## src/rtl/game_result_sequencer.sv

```systemverilog
`default_nettype none
// +----------------------------------------------------------------------------+
// | Module      : game_result_sequencer                                        |
// | Description : Timed mode-number / O-X result sequencer feeding the 8x8     |
// |               dot-matrix driver. Optional macro: RESULT_BLINK_EN.          |
// | Revision    : 1.0                                                          |
// +----------------------------------------------------------------------------+
module game_result_sequencer #(
  parameter int MODE_SHOW_CYCLES   = 100_000_000,
  parameter int RESULT_HOLD_CYCLES = 150_000_000,
  parameter int BLINK_HALF_CYCLES  = 12_500_000,
  parameter int CNT_W              = 28
) (
  input  logic       clk,
  input  logic       rst_n,
  input  logic       mode,
  input  logic       all_off,
  input  logic       answer_valid,
  input  logic       answer_correct,
  output logic [1:0] show_mode_num,
  output logic       game_win,
  output logic       game_lose,
  output logic       busy
);

  typedef enum logic [1:0] {
    BOOT      = 2'd0,
    SHOW_MODE = 2'd1,
    IDLE      = 2'd2,
    RESULT    = 2'd3
  } state_t;

  localparam logic [CNT_W-1:0] c_mode_last   = CNT_W'(MODE_SHOW_CYCLES - 1);
  localparam logic [CNT_W-1:0] c_result_last = CNT_W'(RESULT_HOLD_CYCLES - 1);

  generate
    if (MODE_SHOW_CYCLES < 1 || RESULT_HOLD_CYCLES < 1 || BLINK_HALF_CYCLES < 1) begin : g_param_check
      $error("game_result_sequencer: cycle parameters must be >= 1");
    end
  endgenerate

  state_t           r_state, w_state_nxt;
  logic [CNT_W-1:0] r_timer, w_timer_nxt;
  logic             r_mode_q, w_mode_q_nxt;
  logic [1:0]       w_show_nxt;
  logic             w_win_nxt, w_lose_nxt, w_busy_nxt;

`ifdef RESULT_BLINK_EN
  localparam logic [CNT_W-1:0] c_blink_last = CNT_W'(BLINK_HALF_CYCLES - 1);
  logic [CNT_W-1:0] r_blink_cnt, w_blink_cnt_nxt;
  logic             r_blink_on, w_blink_on_nxt;
  logic             r_correct, w_correct_nxt;
`endif

  always_comb begin
    w_state_nxt  = r_state;
    w_timer_nxt  = r_timer;
    w_mode_q_nxt = r_mode_q;
    w_show_nxt   = show_mode_num;
    w_win_nxt    = game_win;
    w_lose_nxt   = game_lose;
`ifdef RESULT_BLINK_EN
    w_blink_cnt_nxt = r_blink_cnt;
    w_blink_on_nxt  = r_blink_on;
    w_correct_nxt   = r_correct;
`endif

    case (r_state)
      BOOT: begin
        w_state_nxt  = SHOW_MODE;
        w_mode_q_nxt = mode;
        w_show_nxt   = {mode, ~mode};
        w_timer_nxt  = '0;
        w_win_nxt    = 1'b0;
        w_lose_nxt   = 1'b0;
      end
      SHOW_MODE: begin
        if (r_timer == c_mode_last) begin
          w_state_nxt = IDLE;
          w_show_nxt  = 2'd0;
          w_timer_nxt = '0;
        end else begin
          w_timer_nxt = r_timer + 1'b1;
        end
      end
      IDLE: begin
        if (mode && answer_valid && !all_off) begin
          w_state_nxt = RESULT;
          w_timer_nxt = '0;
          w_win_nxt   = answer_correct;
          w_lose_nxt  = ~answer_correct;
`ifdef RESULT_BLINK_EN
          w_blink_cnt_nxt = '0;
          w_blink_on_nxt  = 1'b1;
          w_correct_nxt   = answer_correct;
`endif
        end
      end
      RESULT: begin
        // all_off beats a simultaneous new answer
        if (all_off || (!answer_valid && r_timer == c_result_last)) begin
          w_state_nxt = IDLE;
          w_timer_nxt = '0;
          w_win_nxt   = 1'b0;
          w_lose_nxt  = 1'b0;
        end else if (answer_valid) begin
          w_timer_nxt = '0;
          w_win_nxt   = answer_correct;
          w_lose_nxt  = ~answer_correct;
`ifdef RESULT_BLINK_EN
          w_blink_cnt_nxt = '0;
          w_blink_on_nxt  = 1'b1;
          w_correct_nxt   = answer_correct;
`endif
        end else begin
          w_timer_nxt = r_timer + 1'b1;
`ifdef RESULT_BLINK_EN
          if (r_blink_cnt == c_blink_last) begin
            w_blink_cnt_nxt = '0;
            w_blink_on_nxt  = ~r_blink_on;
          end else begin
            w_blink_cnt_nxt = r_blink_cnt + 1'b1;
          end
          w_win_nxt  = r_correct & w_blink_on_nxt;
          w_lose_nxt = ~r_correct & w_blink_on_nxt;
`endif
        end
      end
      default: w_state_nxt = BOOT;
    endcase

    // A mode switch overrides everything decided above
    if (r_state != BOOT && mode != r_mode_q) begin
      w_state_nxt  = SHOW_MODE;
      w_mode_q_nxt = mode;
      w_show_nxt   = {mode, ~mode};
      w_timer_nxt  = '0;
      w_win_nxt    = 1'b0;
      w_lose_nxt   = 1'b0;
    end

    w_busy_nxt = (w_state_nxt != IDLE);
  end

  always_ff @(posedge clk or negedge rst_n) begin
    if (!rst_n) begin
      r_state       <= BOOT;
      r_timer       <= '0;
      r_mode_q      <= 1'b0;
      show_mode_num <= 2'd0;
      game_win      <= 1'b0;
      game_lose     <= 1'b0;
      busy          <= 1'b1;
    end else begin
      r_state       <= w_state_nxt;
      r_timer       <= w_timer_nxt;
      r_mode_q      <= w_mode_q_nxt;
      show_mode_num <= w_show_nxt;
      game_win      <= w_win_nxt;
      game_lose     <= w_lose_nxt;
      busy          <= w_busy_nxt;
    end
  end

`ifdef RESULT_BLINK_EN
  always_ff @(posedge clk or negedge rst_n) begin
    if (!rst_n) begin
      r_blink_cnt <= '0;
      r_blink_on  <= 1'b0;
      r_correct   <= 1'b0;
    end else begin
      r_blink_cnt <= w_blink_cnt_nxt;
      r_blink_on  <= w_blink_on_nxt;
      r_correct   <= w_correct_nxt;
    end
  end
`endif

endmodule
`default_nettype wire

```

## config.mk

```make
export PLATFORM = asap7
export DESIGN_NAME = game_result_sequencer
export DESIGN_NICKNAME = d
export VERILOG_FILES = /design/src/rtl/game_result_sequencer.sv
export SDC_FILE = /design/constraint.sdc
export NUM_CORES = 1
export LEC_CHECK = 0
export ABC_AREA = 1
export BUFFER_PORTS_ARGS = -buffer_cell BUFx2_ASAP7_75t_R
export CORE_ASPECT_RATIO = 0.8
export CORE_UTILIZATION = 25
export CORNER = TC
export DETAILED_ROUTE_END_ITERATION = 10
export PLACE_DENSITY = 0.38
export RECOVER_POWER = 50
export SYNTH_ARGS = -nofsm -noshare
export SYNTH_HDL_FRONTEND = slang
export SYNTH_SLANG_ARGS = --single-unit
```

## constraint.sdc

```tcl
# times in ps, capacitances in fF
create_clock -name clk -period 460 [get_ports clk]
set_clock_uncertainty 15 [all_clocks]
set_input_delay 92 -clock clk [delete_from_list [all_inputs] [get_ports clk]]
set_output_delay 92 -clock clk [all_outputs]
set_load 2 [all_outputs]
```

After elaboration in Yosys (flattened, before gate mapping):

Index checks and enable logic that the tools add are counted.

* add/subtract/negate cells: 1
* eq/ne operators: 10
* magnitude comparators: 0
* shift operators: 0
* multipliers: 0
* divide/modulo/power cells: 0
* bitwise operators: 2
* mux-type cells: 26
* reduce and logical (&&, ||, !) cells: 14

Operators with widths (count)
* 2-to-1 mux 28 bit: 5
* case mux 28 bit (4 select lines): 1
* adder 28 x 1 -> 28 bit, second input constant: 1
* == test 28 x 27 -> 1 bit, second input constant: 1
* == test 28 bit, second input constant: 1
* 2-to-1 mux 2 bit: 6
* 2-to-1 mux 1 bit: 10
* case mux 2 bit (4 select lines): 1
* != test 3 bit, second input constant: 2
* case mux 1 bit (3 select lines): 2
* == test 2 bit, second input constant: 2
* logical AND 1 bit: 4
* != test 4 bit, second input constant: 1
* case mux 2 bit (2 select lines): 1
* nonzero test 2 bit: 2
* nonzero test 4 bit: 1
* AND reduction 3 bit: 1
* nonzero test 3 bit: 1
* == test 2 x 1 -> 1 bit, second input constant: 1
* zero test 1 bit: 2
* zero test 2 bit: 1
* != test 2 bit, second input constant: 1
* NOT 1 bit: 2
* AND reduction 2 bit: 1
* other kinds (2): 2

* output and inout bits: 5
* memory bits (writable): 0
* latch bits: 0
* memories: 0
* bits in read-only memories: 0
* flip-flop bits (word level): 36

Depth between registers and ports, before layout:

Gate-level depths: netlist of run 1.

* word-level depth: 7
* gate-level depth with buffers: 10
* depth with buffers taken out: 9

Worst setup path before layout of run 1:

No wires, ideal clock.

* path kind: input to register
* from: input mode
* to: register game_lose
* library setup time: 23.0 ps
* path slack: 121.2 ps
* arrival: 300.8 ps
* stages: 9
* data required time: 422.0 ps
* path through: XNOR2x2 -> OAI21x1 -> NAND2x2 -> INVx5 -> BUFx12f -> NOR2x2 -> OAI21x1 -> AND2x2 -> OAI21x1

* cells in the longest elaborated chain, start to end: 4
* elaborated cells on any way between the ends: 9
* classes of those cells: eq/ne (3); mux (1); reduce/logical (5)

Ends and longest elaborated chain
* start: declaration: RTL line 16 `input logic mode,`
* != test 1 bit / logical AND 1 bit (equally long branches): RTL line 133, 87
* logical AND 1 bit (on tied branches): RTL line 133, 87
* != test 4 bit (no line) (tied with other cells)
* AND reduction 3 bit (no line)
* end signal: assignment: RTL line 160 `game_lose <= w_lose_nxt;`
* end: declaration: RTL line 22 `output logic game_lose,`

Parallel ways exist; a longest one is shown, timed or not.
A chain may end at the register's enable or synchronous reset.

Worst setup path in the final report of run 1:

* from: register r_timer[0]
* to: register r_timer[21]

* cells in the longest elaborated chain, start to end: 6
* elaborated cells on any way between the ends: 10
* classes of those cells: add/sub (1); eq/ne (2); mux (5); reduce/logical (2)

Ends and longest elaborated chain
* start: declaration: RTL line 43 `logic [CNT_W-1:0] r_timer, w_timer_nxt;`
* start signal: assignment: RTL line 156 `r_timer <= w_timer_nxt;`
* parallel branches: the longest is 4 deep, another holds adder 28 x 1 -> 28 bit
* case mux 28 bit (4 select lines) (*): RTL line 68 `case (r_state)`
* 2-to-1 mux 28 bit (*): RTL line 133 `if (r_state != BOOT && mode != r_mode_q) begin`

Mark *: on every way between the ends.

==> run summary, run 1 <==
The flow ran to the end, and the final reports show no timing, DRC or antenna violations. The clock buffer count from CTS came out at 5. The number of rows in the core area is 40. For the finished layout, the period the worst path requires is 372 ps. Setup repair after global routing left no endpoint under its margin. The worst supply voltage drop on vdd came out at 1230 uV. The final hold violation count was 0. The combinational fraction of design power came out at 18.7%. The final antenna diode count is 0. Synthesis instantiated 27 different standard cells from the library. The width of the die is 15.6 um. The number of pins with negative max-slew slack in the final report is 0. The analysis attributes to net switching a power of 0.0000548 W. The portion of total power attributed to the clock network is 40.5%. Setup violations remaining at the end of the flow were counted as 0. Clock tree synthesis found a total of 36 sinks. The leakage component of the power came out at 29.7 nW.

Across the run, the number of max-cap violations was 0. TritonCTS built the clock tree. The number of nets in the layout is 326. The weighted congestion at the end of routability-driven global placement came out at 0.537. The first detailed-routing pass ran for 3 iterations.

For this run, the number of Yosys warnings is 1. The overall overflow remaining after global route is 0. The worst hold path terminates at r_mode_q. The critical path is of the flop to flop type.

The total routing resource utilization after global routing came out at 4.56%. The transition at the pin with the smallest max-transition slack is 170 ps. The cell-internal power is 0.000107 W. The first-pass GRT wire length is 1120 um. The total negative slack came out at 0 ps. The register-to-register setup slack is 88 ps.

The worst flop-to-flop path startpoint is r_timer[0]. Measured along the y axis, the die boundary spans 12.9 um. Post-CTS timing repair inserted 0 buffers for setup. The placeable core area came out at 146 um^2.

The data required time at the worst endpoint came out at 480 ps. The share of cells above drive strength 1 came out at 19.1%. The fmax is 2680 MHz. After synthesis, the mean cell area works out to 0.136 um^2. The hold-fix buffer count after cts came out at 0.

The depth of the worst register-to-register path came out at 8. The deepest level of the CTS H-tree came out at 2. The cell area after layout is 42.0 um^2.

Using the TritonRoute via totals, the vias-per-cell ratio works out to 5.73. The power per standard cell area came out at 3860 nW/um^2. Input and output buffers added on the ports amount to 10. The later-pin clock latency in the skew report came out at 56 ps. The worst setup path is launched from a flop.

The area enclosed by the die boundary came out at 201 um^2. For this configuration, the core starts out at a cell density of 25.3%. The pin count of the biggest net entering global routing is 37. The estimated wirelength of the detail-placed design came out at 549 um. The switching portion of total power came out at 33.8%. The M3 wirelength from detailed routing is 301 um. The synthesis-stage register bit count is 36. The wire length reported by the detailed router came out at 718 um. The layout overhead on the synthesized area came out at 13.2%. The endpoint of the lowest-slack register-to-register path is r_timer[21]. The library cell used most frequently in the layout, excluding fill and tap cells, is NOR2x1_ASAP7_75t_R. The final routed DRC violation total came out at 0. Sequential cells burn 40.9% of the power. Counting the fill cells in the layout gives 696.

The worst hold path begins at mode. The M2 wire length is 381 um. The share of the yosys chip area belonging to registers is 36.8%. Counting every instance in the synthesized netlist gives 272.

The share of the cycle needed by the critical path after routing came out at 81.0%. The cell at the root of the clock tree is BUFx4_ASAP7_75t_R. The worst hold path stage count is 1.

The post-cts gate resize count came out at 0. The endpoint kind of the worst setup timing path is a flop. The cell area after synthesis is 37.1 um^2. The detailed-route wire length per cell came out at 1.80 um.

The worst endpoint data arrival time is 392 ps. The worst-case headroom to the max-slew limit is 46.7%. The number of antenna-violating nets in the routed design is 0. The worst-case clock buffer depth is 2. The largest driver fanout on the critical path is 12.

The clock-pin slew on the worst setup and hold paths came out at 23 ps. After detailed routing, the M4 layer carries 22 um of wire. The top-level I/O count came out at 11.

For this block, the initial DRC count from the detailed router was 37. The path class of the tightest hold or removal check is input pin to flop. Leaving out fill and tap cells, the most frequent cells in the layout are NOR2x1_ASAP7_75t_R (46), NAND2x1_ASAP7_75t_R (38), DFFASRHQNx1_ASAP7_75t_R (36), TIEHIx1_ASAP7_75t_R (36), INVx1_ASAP7_75t_R (34). The area after detailed placement came out at 41.2 um^2. The via count of the first global-routing pass came out at 2,092. The via count of the routed design is 2,293. The worst hold margin is 25.6 ps.
[cells by family after synthesis]
kind of cell              Yosys count  share of synthesized area (%)
xor gates and xnor gates           24                           10.4
DFF                                36                           36.8
buffers and inverters              40                           6.02
AOI/OAI and AO/OA                  34                           10.5
and+or+nand+nor                   137                           36.1
other                               1                          0.118
[stage by stage]
step / instances / power (W) / util [%] / setup WS (ps)
floorplan: 307 / 0.0000935 / - / 121
global placement: 393 / 0.0000996 / 28.1 / 82.1
detailed placement: 393 / 0.0000990 / 28.1 / 76.2
CTS: 400 / 0.000165 / 28.7 / 96.8
global route: 400 / 0.000170 / 28.7 / 66.5
finish: 400 / 0.000162 / 28.7 / 87.5
[metal layers]
metal / vias up / global-route usage [%] / share of wire [%]
M3: 41 / 7.55 / 42
M6: 0 / 0 / 0
M1: 907 / - / -
M4: 12 / 1.38 / 3.1
M7: - / 0 / 0
M2: 1333 / 12.5 / 53
M5: 0 / 1.01 / 1.7
[worst max path at each step]
stage,start,endpoint,slack (ps)
final,r_timer[0],r_timer[21],88
after global routing,r_timer[0],r_timer[21],66
after CTS,r_timer[0],r_timer[21],97
after detailed placement,mode,game_lose,76
after global placement,mode,r_timer[15],82
after floorplan,mode,game_lose,121
[registers in the layout, summed over array words and instances, names as in the netlist]
register,flops
game_win,1
busy,1
r_mode_q,1
r_state,2
r_timer,28
show_mode_num,2
game_lose,1
[critical path, cell delays in order (launching register included)]
cell and delay (ps):
DFFASRHQNx1_ASAP7_75t_R 73, NOR2x1_ASAP7_75t_R 26, NAND2x1_ASAP7_75t_R 36, NOR2x1_ASAP7_75t_R 28, NAND2x1_ASAP7_75t_R 31, OAI21x1_ASAP7_75t_R 26
OAI21x1_ASAP7_75t_R 25, NAND2x1_ASAP7_75t_R 55, OAI21x1_ASAP7_75t_R 30
[power by group through the flow]
stage / clock, W / sequential, W / combinational (W)
final: 0.0000656 / 0.0000663 / 0.0000303
after global placement: 0 / 0.0000683 / 0.0000313
after detailed placement: 0 / 0.0000681 / 0.0000309
after floorplan: 0 / 0.0000678 / 0.0000257
after CTS: 0.0000680 / 0.0000663 / 0.0000310
after global routing: 0.0000707 / 0.0000665 / 0.0000324
[Yosys cell counts]
cell	number	area, um^2
AND3x1_ASAP7_75t_R	12	1.05
AO21x1_ASAP7_75t_R	3	0.262
OAI22x1_ASAP7_75t_R	1	0.146
BUFx3_ASAP7_75t_R	1	0.0875
OR3x1_ASAP7_75t_R	5	0.437
AND4x1_ASAP7_75t_R	2	0.204
OAI21x1_ASAP7_75t_R	23	2.68
NAND3x1_ASAP7_75t_R	10	1.60
NAND2x1_ASAP7_75t_R	37	3.24
NOR3x1_ASAP7_75t_R	4	0.642
XOR2x2_ASAP7_75t_R	20	3.21
BUFx2_ASAP7_75t_R	2	0.146
XNOR2x2_ASAP7_75t_R	4	0.642
AOI21x1_ASAP7_75t_R	7	0.816
AND2x2_ASAP7_75t_R	11	0.962
DFFASRHQNx1_ASAP7_75t_R	36	13.6
NAND2x2_ASAP7_75t_R	2	0.292
INVx5_ASAP7_75t_R	1	0.102
TIEHIx1_ASAP7_75t_R	1	0.0437
INVx1_ASAP7_75t_R	34	1.49
BUFx6f_ASAP7_75t_R	1	0.146
NOR2x1_ASAP7_75t_R	46	4.02
OR2x4_ASAP7_75t_R	3	0.350
BUFx12f_ASAP7_75t_R	1	0.262
OR4x1_ASAP7_75t_R	2	0.204
OR2x2_ASAP7_75t_R	1	0.0875
NOR2x2_ASAP7_75t_R	2	0.292
[layout make-up]
type                            instances  area, um^2  share of cell area, %
Tap cell                               80        2.33                   5.56
Timing Repair Buffer                   11       0.875                   2.08
Multi-Input combinational cell        195        21.1                   50.2
Clock buffer                            7       0.860                   2.05
Tie cell                               36        1.57                   3.75
Inverter                               35        1.59                   3.79
Sequential cell                        36        13.6                   32.5
(Power assumes the default switching activity.)
==> inputs of run 2 (changes only) <==
clock period = 374 ps   (was 460 ps; I/O delays follow)
==> run 2 against run 1 <==
  * Worst hold slack worse by 19 ps
  * Register-to-register slack got worse by 45 ps
  * Utilization rose by 0.60 points
  * Final area increased by 2.1%
  * Worst setup slack worse by 45 ps
  * Final cell count is 2.3% higher
  * Highest routed layer unchanged
  * Critical path type unchanged
  * Fmax increased by 13%
  * First-iteration DRC count shrank 24%
  * Largest power group is now clock
  * Clock power up 29%
==> run summary, run 2 (synthesized netlist as in run 1, its figures left out) <==
The via count of the first global-routing pass is 2,162 (+3.3%). STA classifies the critical path endpoint as a flop. The final antenna diode count came out at 0 (unchanged). The worst-case clock buffer depth came out at 2 (unchanged). The setup fix buffers added after clock tree synthesis came out at 0 (unchanged).

The layout overhead on the synthesized area is 15.6%. The overall overflow remaining after global route came out at 0 (unchanged). The later-pin clock latency in the skew report is 57 ps (about the same).

The clock-pin slew on the worst setup and hold paths came to 24 ps (about the same). The critical path is of the flop to flop type. The total negative slack was 0 ps (unchanged).

The transition at the pin with the smallest max-transition slack came out at 97.9 ps (-72.6 ps). The largest registers in the layout are r_timer x28, r_state x2, show_mode_num x2. The wire length reported by the detailed router came out at 735 um (+2.4%). The total routing resource utilization after global routing came out at 4.63% (+0.068 points). The number of DRC markers after the initial detailed-route iteration is 28 (-24%).

The starting density of the core came out at 25.3% (unchanged). The final routed DRC violation total is 0 (unchanged). The total power is 0.000206 W (+27%).

The area enclosed by the die boundary came out at 201 um^2 (unchanged). In this run the worst hold path is classified as input pin to asynchronous set/reset pin. The number of antenna-violating nets in the routed design came out at 0 (unchanged). The M3 wirelength from detailed routing is 316 um (+5.0%).

Leaving out fill and tap cells, the most frequent cells in the layout are NOR2x1_ASAP7_75t_R (46), NAND2x1_ASAP7_75t_R (37), DFFASRHQNx1_ASAP7_75t_R (36), TIEHIx1_ASAP7_75t_R (36), INVx1_ASAP7_75t_R (34). The width of the die came out at 15.6 um (unchanged). The number of nets in the layout is 334 (+2.5%). The cell total after placement is 401 (+2.0%). CTS placed an instance of BUFx4_ASAP7_75t_R at the clock tree root. The post-cts gate resize count is 0 (unchanged).

The setup slack at placement is 37.0 ps (-39.2 ps). The fmax is 3020 MHz (+13%). The setup slack after layout came out at 43.0 ps (-44.5 ps).

The M2 wire length came to 376 um (-1.3%). The final non-filler cell total came to 409 (+2.3%). The die extent in y came out at 12.9 um (unchanged).

The power per standard cell area came out at 4810 nW/um^2 (+24%). The top-level I/O count is 11 (unchanged). The register-to-register setup slack came to 43 ps (-45 ps). The hold-fix buffer count after cts is 0 (unchanged). The flip-flop count of the largest register, all copies and words added came to 28 (unchanged). The number of rows in the core area was 40 (unchanged). The via count of the routed design was 2,352 (+2.6%). The quantity of I/O buffers inserted on ports is 10 (unchanged). The final hold violation count came out at 0 (unchanged).

The M4 wirelength from detailed routing came out at 31 um (+41%). The run finished with clean final reports. The share of the cycle needed by the critical path after routing is 88.5% (+7.5 points). The share of cells above drive strength 1 is 21.6% (+2.5 points). The deepest level of the CTS H-tree came out at 2 (unchanged). The pin count of the biggest net entering global routing is 21 (-43%). The clock buffer count from CTS is 5 (unchanged). TritonCTS built the clock tree. The worst hold margin was 7.03 ps (-18.6 ps). The detailed-route wire length per cell was 1.80 um (+0.12%). The estimated wirelength of the detail-placed design is 574 um (+4.6%). The largest register by flop count is r_timer. The placeable core area is 146 um^2 (unchanged).

The data required time at the worst endpoint came out at 400 ps (-80 ps). The library cell used most frequently in the layout, excluding fill and tap cells, is NOR2x1_ASAP7_75t_R. The first-pass GRT wire length came out at 1150 um (+2.7%). The minimum clock period after layout is 331 ps (-41.5 ps). The count of max-cap constraint violations came out at 0 (unchanged). The number of pins with negative max-slew slack in the final report is 0 (unchanged). The total iterations of the first detailed-routing run is 3 (unchanged). The weighted congestion at the end of routability-driven global placement is 0.535 (-0.35%).

The worst endpoint data arrival time was 357 ps (-36 ps). STA classifies the critical path startpoint as a flop. The leakage component of the power was 31.3 nW (+5.2%).

The number of vias per cell was 5.75 (+0.32%). The worst-case headroom to the max-slew limit is 69.4% (+23 points). The number of sinks driven by the clock tree was 36 (unchanged).

Setup repair after global routing left no endpoint under its margin. The final number of setup-violating endpoints came out at 0 (unchanged). The worst supply voltage drop on vdd was 1200 uV (-2.4%). The largest driver fanout on the critical path came out at 13 (+1).
## run 2: cell type report
type	instances	area [um^2]
inverters	35	1.59
clock buffers	7	0.860
fillers	713	104
multi-input cells	195	21.1
flip-flops and latches	36	13.6
repair buffers	19	1.62
clock inverters	1	0.0729
tie cells	36	1.57
well taps	80	2.33
## run 2: critical path, cell delays in order, from the launching register on
cell	delay, ps
DFFASRHQNx1_ASAP7_75t_R	74
NOR2x1_ASAP7_75t_R	30
NAND2x2_ASAP7_75t_R	18
NOR2x1_ASAP7_75t_R	18
NAND2x1_ASAP7_75t_R	28
OAI21x1_ASAP7_75t_R	26
OAI21x1_ASAP7_75t_R	25
AOI21x1_ASAP7_75t_R	26
BUFx6f_ASAP7_75t_R	35
NOR2x1_ASAP7_75t_R	15
## run 2: where the power goes
group / leakage, nW / switching, W / internal, W
Combinational: 24.8 / 0.0000242 / 0.0000155
Sequential: 5.32 / 0.00000574 / 0.0000758
Clock: 1.15 / 0.0000417 / 0.0000431
Total: 31.3 / 0.0000717 / 0.000134
## run 2: metal layers
layer  vias up  part of all wire (%)  global-route usage [%]
M7           -                     0                       0
M6           0                     0                       0
M5           0                   1.4                    1.01
M4          11                   4.2                    1.36
M3          63                    43                    7.93
M2        1354                    51                    12.4
M1         924                     -                       -
## run 2: final timing paths
check	startpoint	end	depth (start not counted)
worst max-delay path	r_timer[0]	r_timer[15]	9
worst min-delay path	rst_n	show_mode_num[0]	1
worst max register to register	r_timer[0]	r_timer[15]	9
worst min register to register	show_mode_num[1]	show_mode_num[1]	1
max in group asynchronous	rst_n	r_timer[11]	2
min in group clk	mode	r_mode_q	1
## run 2: stage by stage
step           instance area, um^2  utilization, %
6_report                      42.8            29.3
4_1_cts                       42.9            29.3
3_3_place_gp                  41.9            28.6
3_5_place_dp                  41.9            28.6
5_1_grt                       42.8            29.3
2_1_floorplan                 38.6               -
==> inputs of run 3 (changes only) <==
CORE_UTILIZATION = 50   (was 25)
PLACE_DENSITY = 0.66   (was 0.38)
==> run 3 against run 2 <==
  * Clock-buffer cell count unchanged
  * Combinational power down 2%
  * Sequential power about the same
  * Final area down 2.8%
  * Die area down 44%
  * Worst setup slack worse by 17 ps
  * Critical path depth unchanged
  * Critical path type unchanged
  * Fmax down 4.8%
==> run summary, run 3 (synthesized netlist as in run 1, its figures left out) <==
The run finished with clean final reports. The number of nets in the layout came out at 331 (-0.90%). The number of DRC markers after the initial detailed-route iteration is 42 (+50%).

TritonCTS built the clock tree. The number of pins with negative max-slew slack in the final report is 0 (unchanged). The starting density of the core is 51.3% (+26 points). The setup slack at placement is 30.9 ps (-6.13 ps). The data required time at the worst endpoint is 394 ps (-6 ps). The detailed-route wire length per cell is 1.57 um (-13%).

The layout overhead on the synthesized area is 12.3%. The estimated wirelength of the detail-placed design came to 472 um (-18%). Signal routing reaches up to M5. The worst-case clock buffer depth is 2 (unchanged). The fmax is 2880 MHz (-4.8%).

The wire length reported by the detailed router came out at 600 um (-18%). The post-cts gate resize count was 0 (unchanged). The die extent in y came out at 9.70 um (-25%).

The weighted congestion at the end of routability-driven global placement is 0.566 (+5.9%). The clock buffer count from CTS was 5 (unchanged). The share of cells above drive strength 1 is 20.9% (-0.72 points).

In this run the worst setup path begins at r_timer[0]. The pin count of the biggest net entering global routing is 37 (+76%). The final antenna diode count came out at 0 (unchanged). Counting flops per register, the top entry is r_timer. The minimum clock period after layout is 348 ps (+16.5 ps). The total negative slack was 0 ps (unchanged). The classification of the worst setup path is flop to flop. The placeable core area came to 72.3 um^2 (-51%). The setup fix buffers added after clock tree synthesis was 0 (unchanged). The overall overflow remaining after global route came to 0 (unchanged).

Setup repair after global routing left no endpoint under its margin. The setup slack after layout is 26.4 ps (-16.5 ps). The hold-fix buffer count after cts is 0 (unchanged). The number of rows in the core area is 28 (-30%). The total routing resource utilization after global routing came to 6.88% (+2.2 points). The worst setup path is captured at a flop.

The library cell used most frequently in the layout, excluding fill and tap cells, is NOR2x1_ASAP7_75t_R. The number of sinks driven by the clock tree is 36 (unchanged). The number of antenna-violating nets in the routed design is 0 (unchanged). In the final layout, the registers with the most flip-flops are r_timer x28, r_state x2, show_mode_num x2.

The count of max-cap constraint violations was 0 (unchanged). The clock-pin slew on the worst setup and hold paths is 37 ps (+13 ps). The later-pin clock latency in the skew report is 54 ps (-3 ps). The M2 wire length is 264 um (-30%).

The quantity of I/O buffers inserted on ports came out at 10 (unchanged). The width of the die was 11.6 um (-26%). The via count of the first global-routing pass was 2,193 (+1.4%). The transition at the pin with the smallest max-transition slack came out at 159 ps (+61.4 ps). The number of vias per cell is 6.20 (+7.8%).

The type of the worst min-delay path is input pin to flop. The worst-case headroom to the max-slew limit was 50.2% (-19 points). STA classifies the critical path startpoint as a flop. The M4 wirelength from detailed routing is 47 um (+52%). The deepest level of the CTS H-tree came out at 2 (unchanged). The cell area after layout is 41.6 um^2 (-2.8%). The top-level I/O count is 11 (unchanged). The total iterations of the first detailed-routing run was 2 (-1). The cell total after placement is 374 (-6.7%). The power per standard cell area was 4610 nW/um^2 (-4.2%). The final hold violation count is 0 (unchanged). The worst supply voltage drop on vdd is 1440 uV (+20%). The area after detailed placement came out at 40.8 um^2 (-2.6%). The area enclosed by the die boundary is 113 um^2 (-44%). The worst hold margin came out at 8.99 ps (+1.96 ps). The first-pass GRT wire length came out at 1010 um (-13%). The share of the cycle needed by the critical path after routing came to 92.9% (+4.4 points). The worst endpoint data arrival time was 367 ps (+11 ps). In the layout the commonest cells are NOR2x1_ASAP7_75t_R (46), NAND2x1_ASAP7_75t_R (37), DFFASRHQNx1_ASAP7_75t_R (36), TIEHIx1_ASAP7_75t_R (36), INVx1_ASAP7_75t_R (34). The final number of setup-violating endpoints is 0 (unchanged).

The startpoint identified for the worst register-to-register timing path is r_timer[0]. The final routed DRC violation total is 0 (unchanged). The via count of the routed design is 2,367 (+0.64%). The largest driver fanout on the critical path is 13 (unchanged). The startpoint identified for the worst hold timing path is mode.

The leakage component of the power came to 30.2 nW (-3.4%). The flip-flop count of the largest register, all copies and words added came to 28 (unchanged). The cell at the root of the clock tree is BUFx2_ASAP7_75t_R. The final non-filler cell total came out at 382 (-6.6%). The M3 wirelength from detailed routing was 274 um (-13%).
==> run 3: cell type report <==
type / instances / area, um^2
fillers: 374 / 30.6
multi-input cells: 195 / 21.1
flip-flops and latches: 36 / 13.6
well taps: 56 / 1.63
inverters: 35 / 1.59
tie cells: 36 / 1.57
repair buffers: 16 / 1.25
clock buffers: 7 / 0.714
clock inverters: 1 / 0.0729
==> run 3: critical path, cell delays in order (launching register included) <==
cell and delay (ps):
DFFASRHQNx1_ASAP7_75t_R 77, NOR2x1_ASAP7_75t_R 30, NAND2x2_ASAP7_75t_R 28, NOR2x1_ASAP7_75t_R 23, NAND2x1_ASAP7_75t_R 28, OAI21x1_ASAP7_75t_R 25
OAI21x1_ASAP7_75t_R 25, AOI21x1_ASAP7_75t_R 16, BUFx3_ASAP7_75t_R 40, NOR2x1_ASAP7_75t_R 16
==> run 3: final timing paths <==
check	to	slack [ps]	cells past startpoint
hold reg to reg	show_mode_num[1]	39	1
min in group asynchronous	r_timer[4]	28	1
setup reg to reg	r_timer[9]	26	9
hold / removal	r_mode_q	9	1
max in group asynchronous	busy	238	1
setup / recovery	r_timer[9]	26	9
==> run 3: power breakdown <==
group | total [W] | leakage, nW | internal [W] | switching, W
registers | 0.0000813 | 5.32 | 0.0000754 | 0.00000580
logic | 0.0000390 | 24.0 | 0.0000150 | 0.0000239
clock network | 0.0000716 | 0.895 | 0.0000325 | 0.0000390
total | 0.000192 | 30.2 | 0.000123 | 0.0000688
==> run 3: stage by stage <==
stage / util (%) / total power, W
2_1_floorplan: - / 0.000115
3_3_place_gp: 56.5 / 0.000123
3_5_place_dp: 56.5 / 0.000123
4_1_cts: 57.6 / 0.000193
5_1_grt: 57.6 / 0.000198
6_report: 57.6 / 0.000192
==> run 3: per-layer routing <==
layer  vias to the layer above  global-route usage (%)
M6                           0                       0
M5                           0                    1.85
M3                         105                    12.7
M1                         918                       -
M7                           -                       0
M2                        1326                    17.6
M4                          18                    1.66
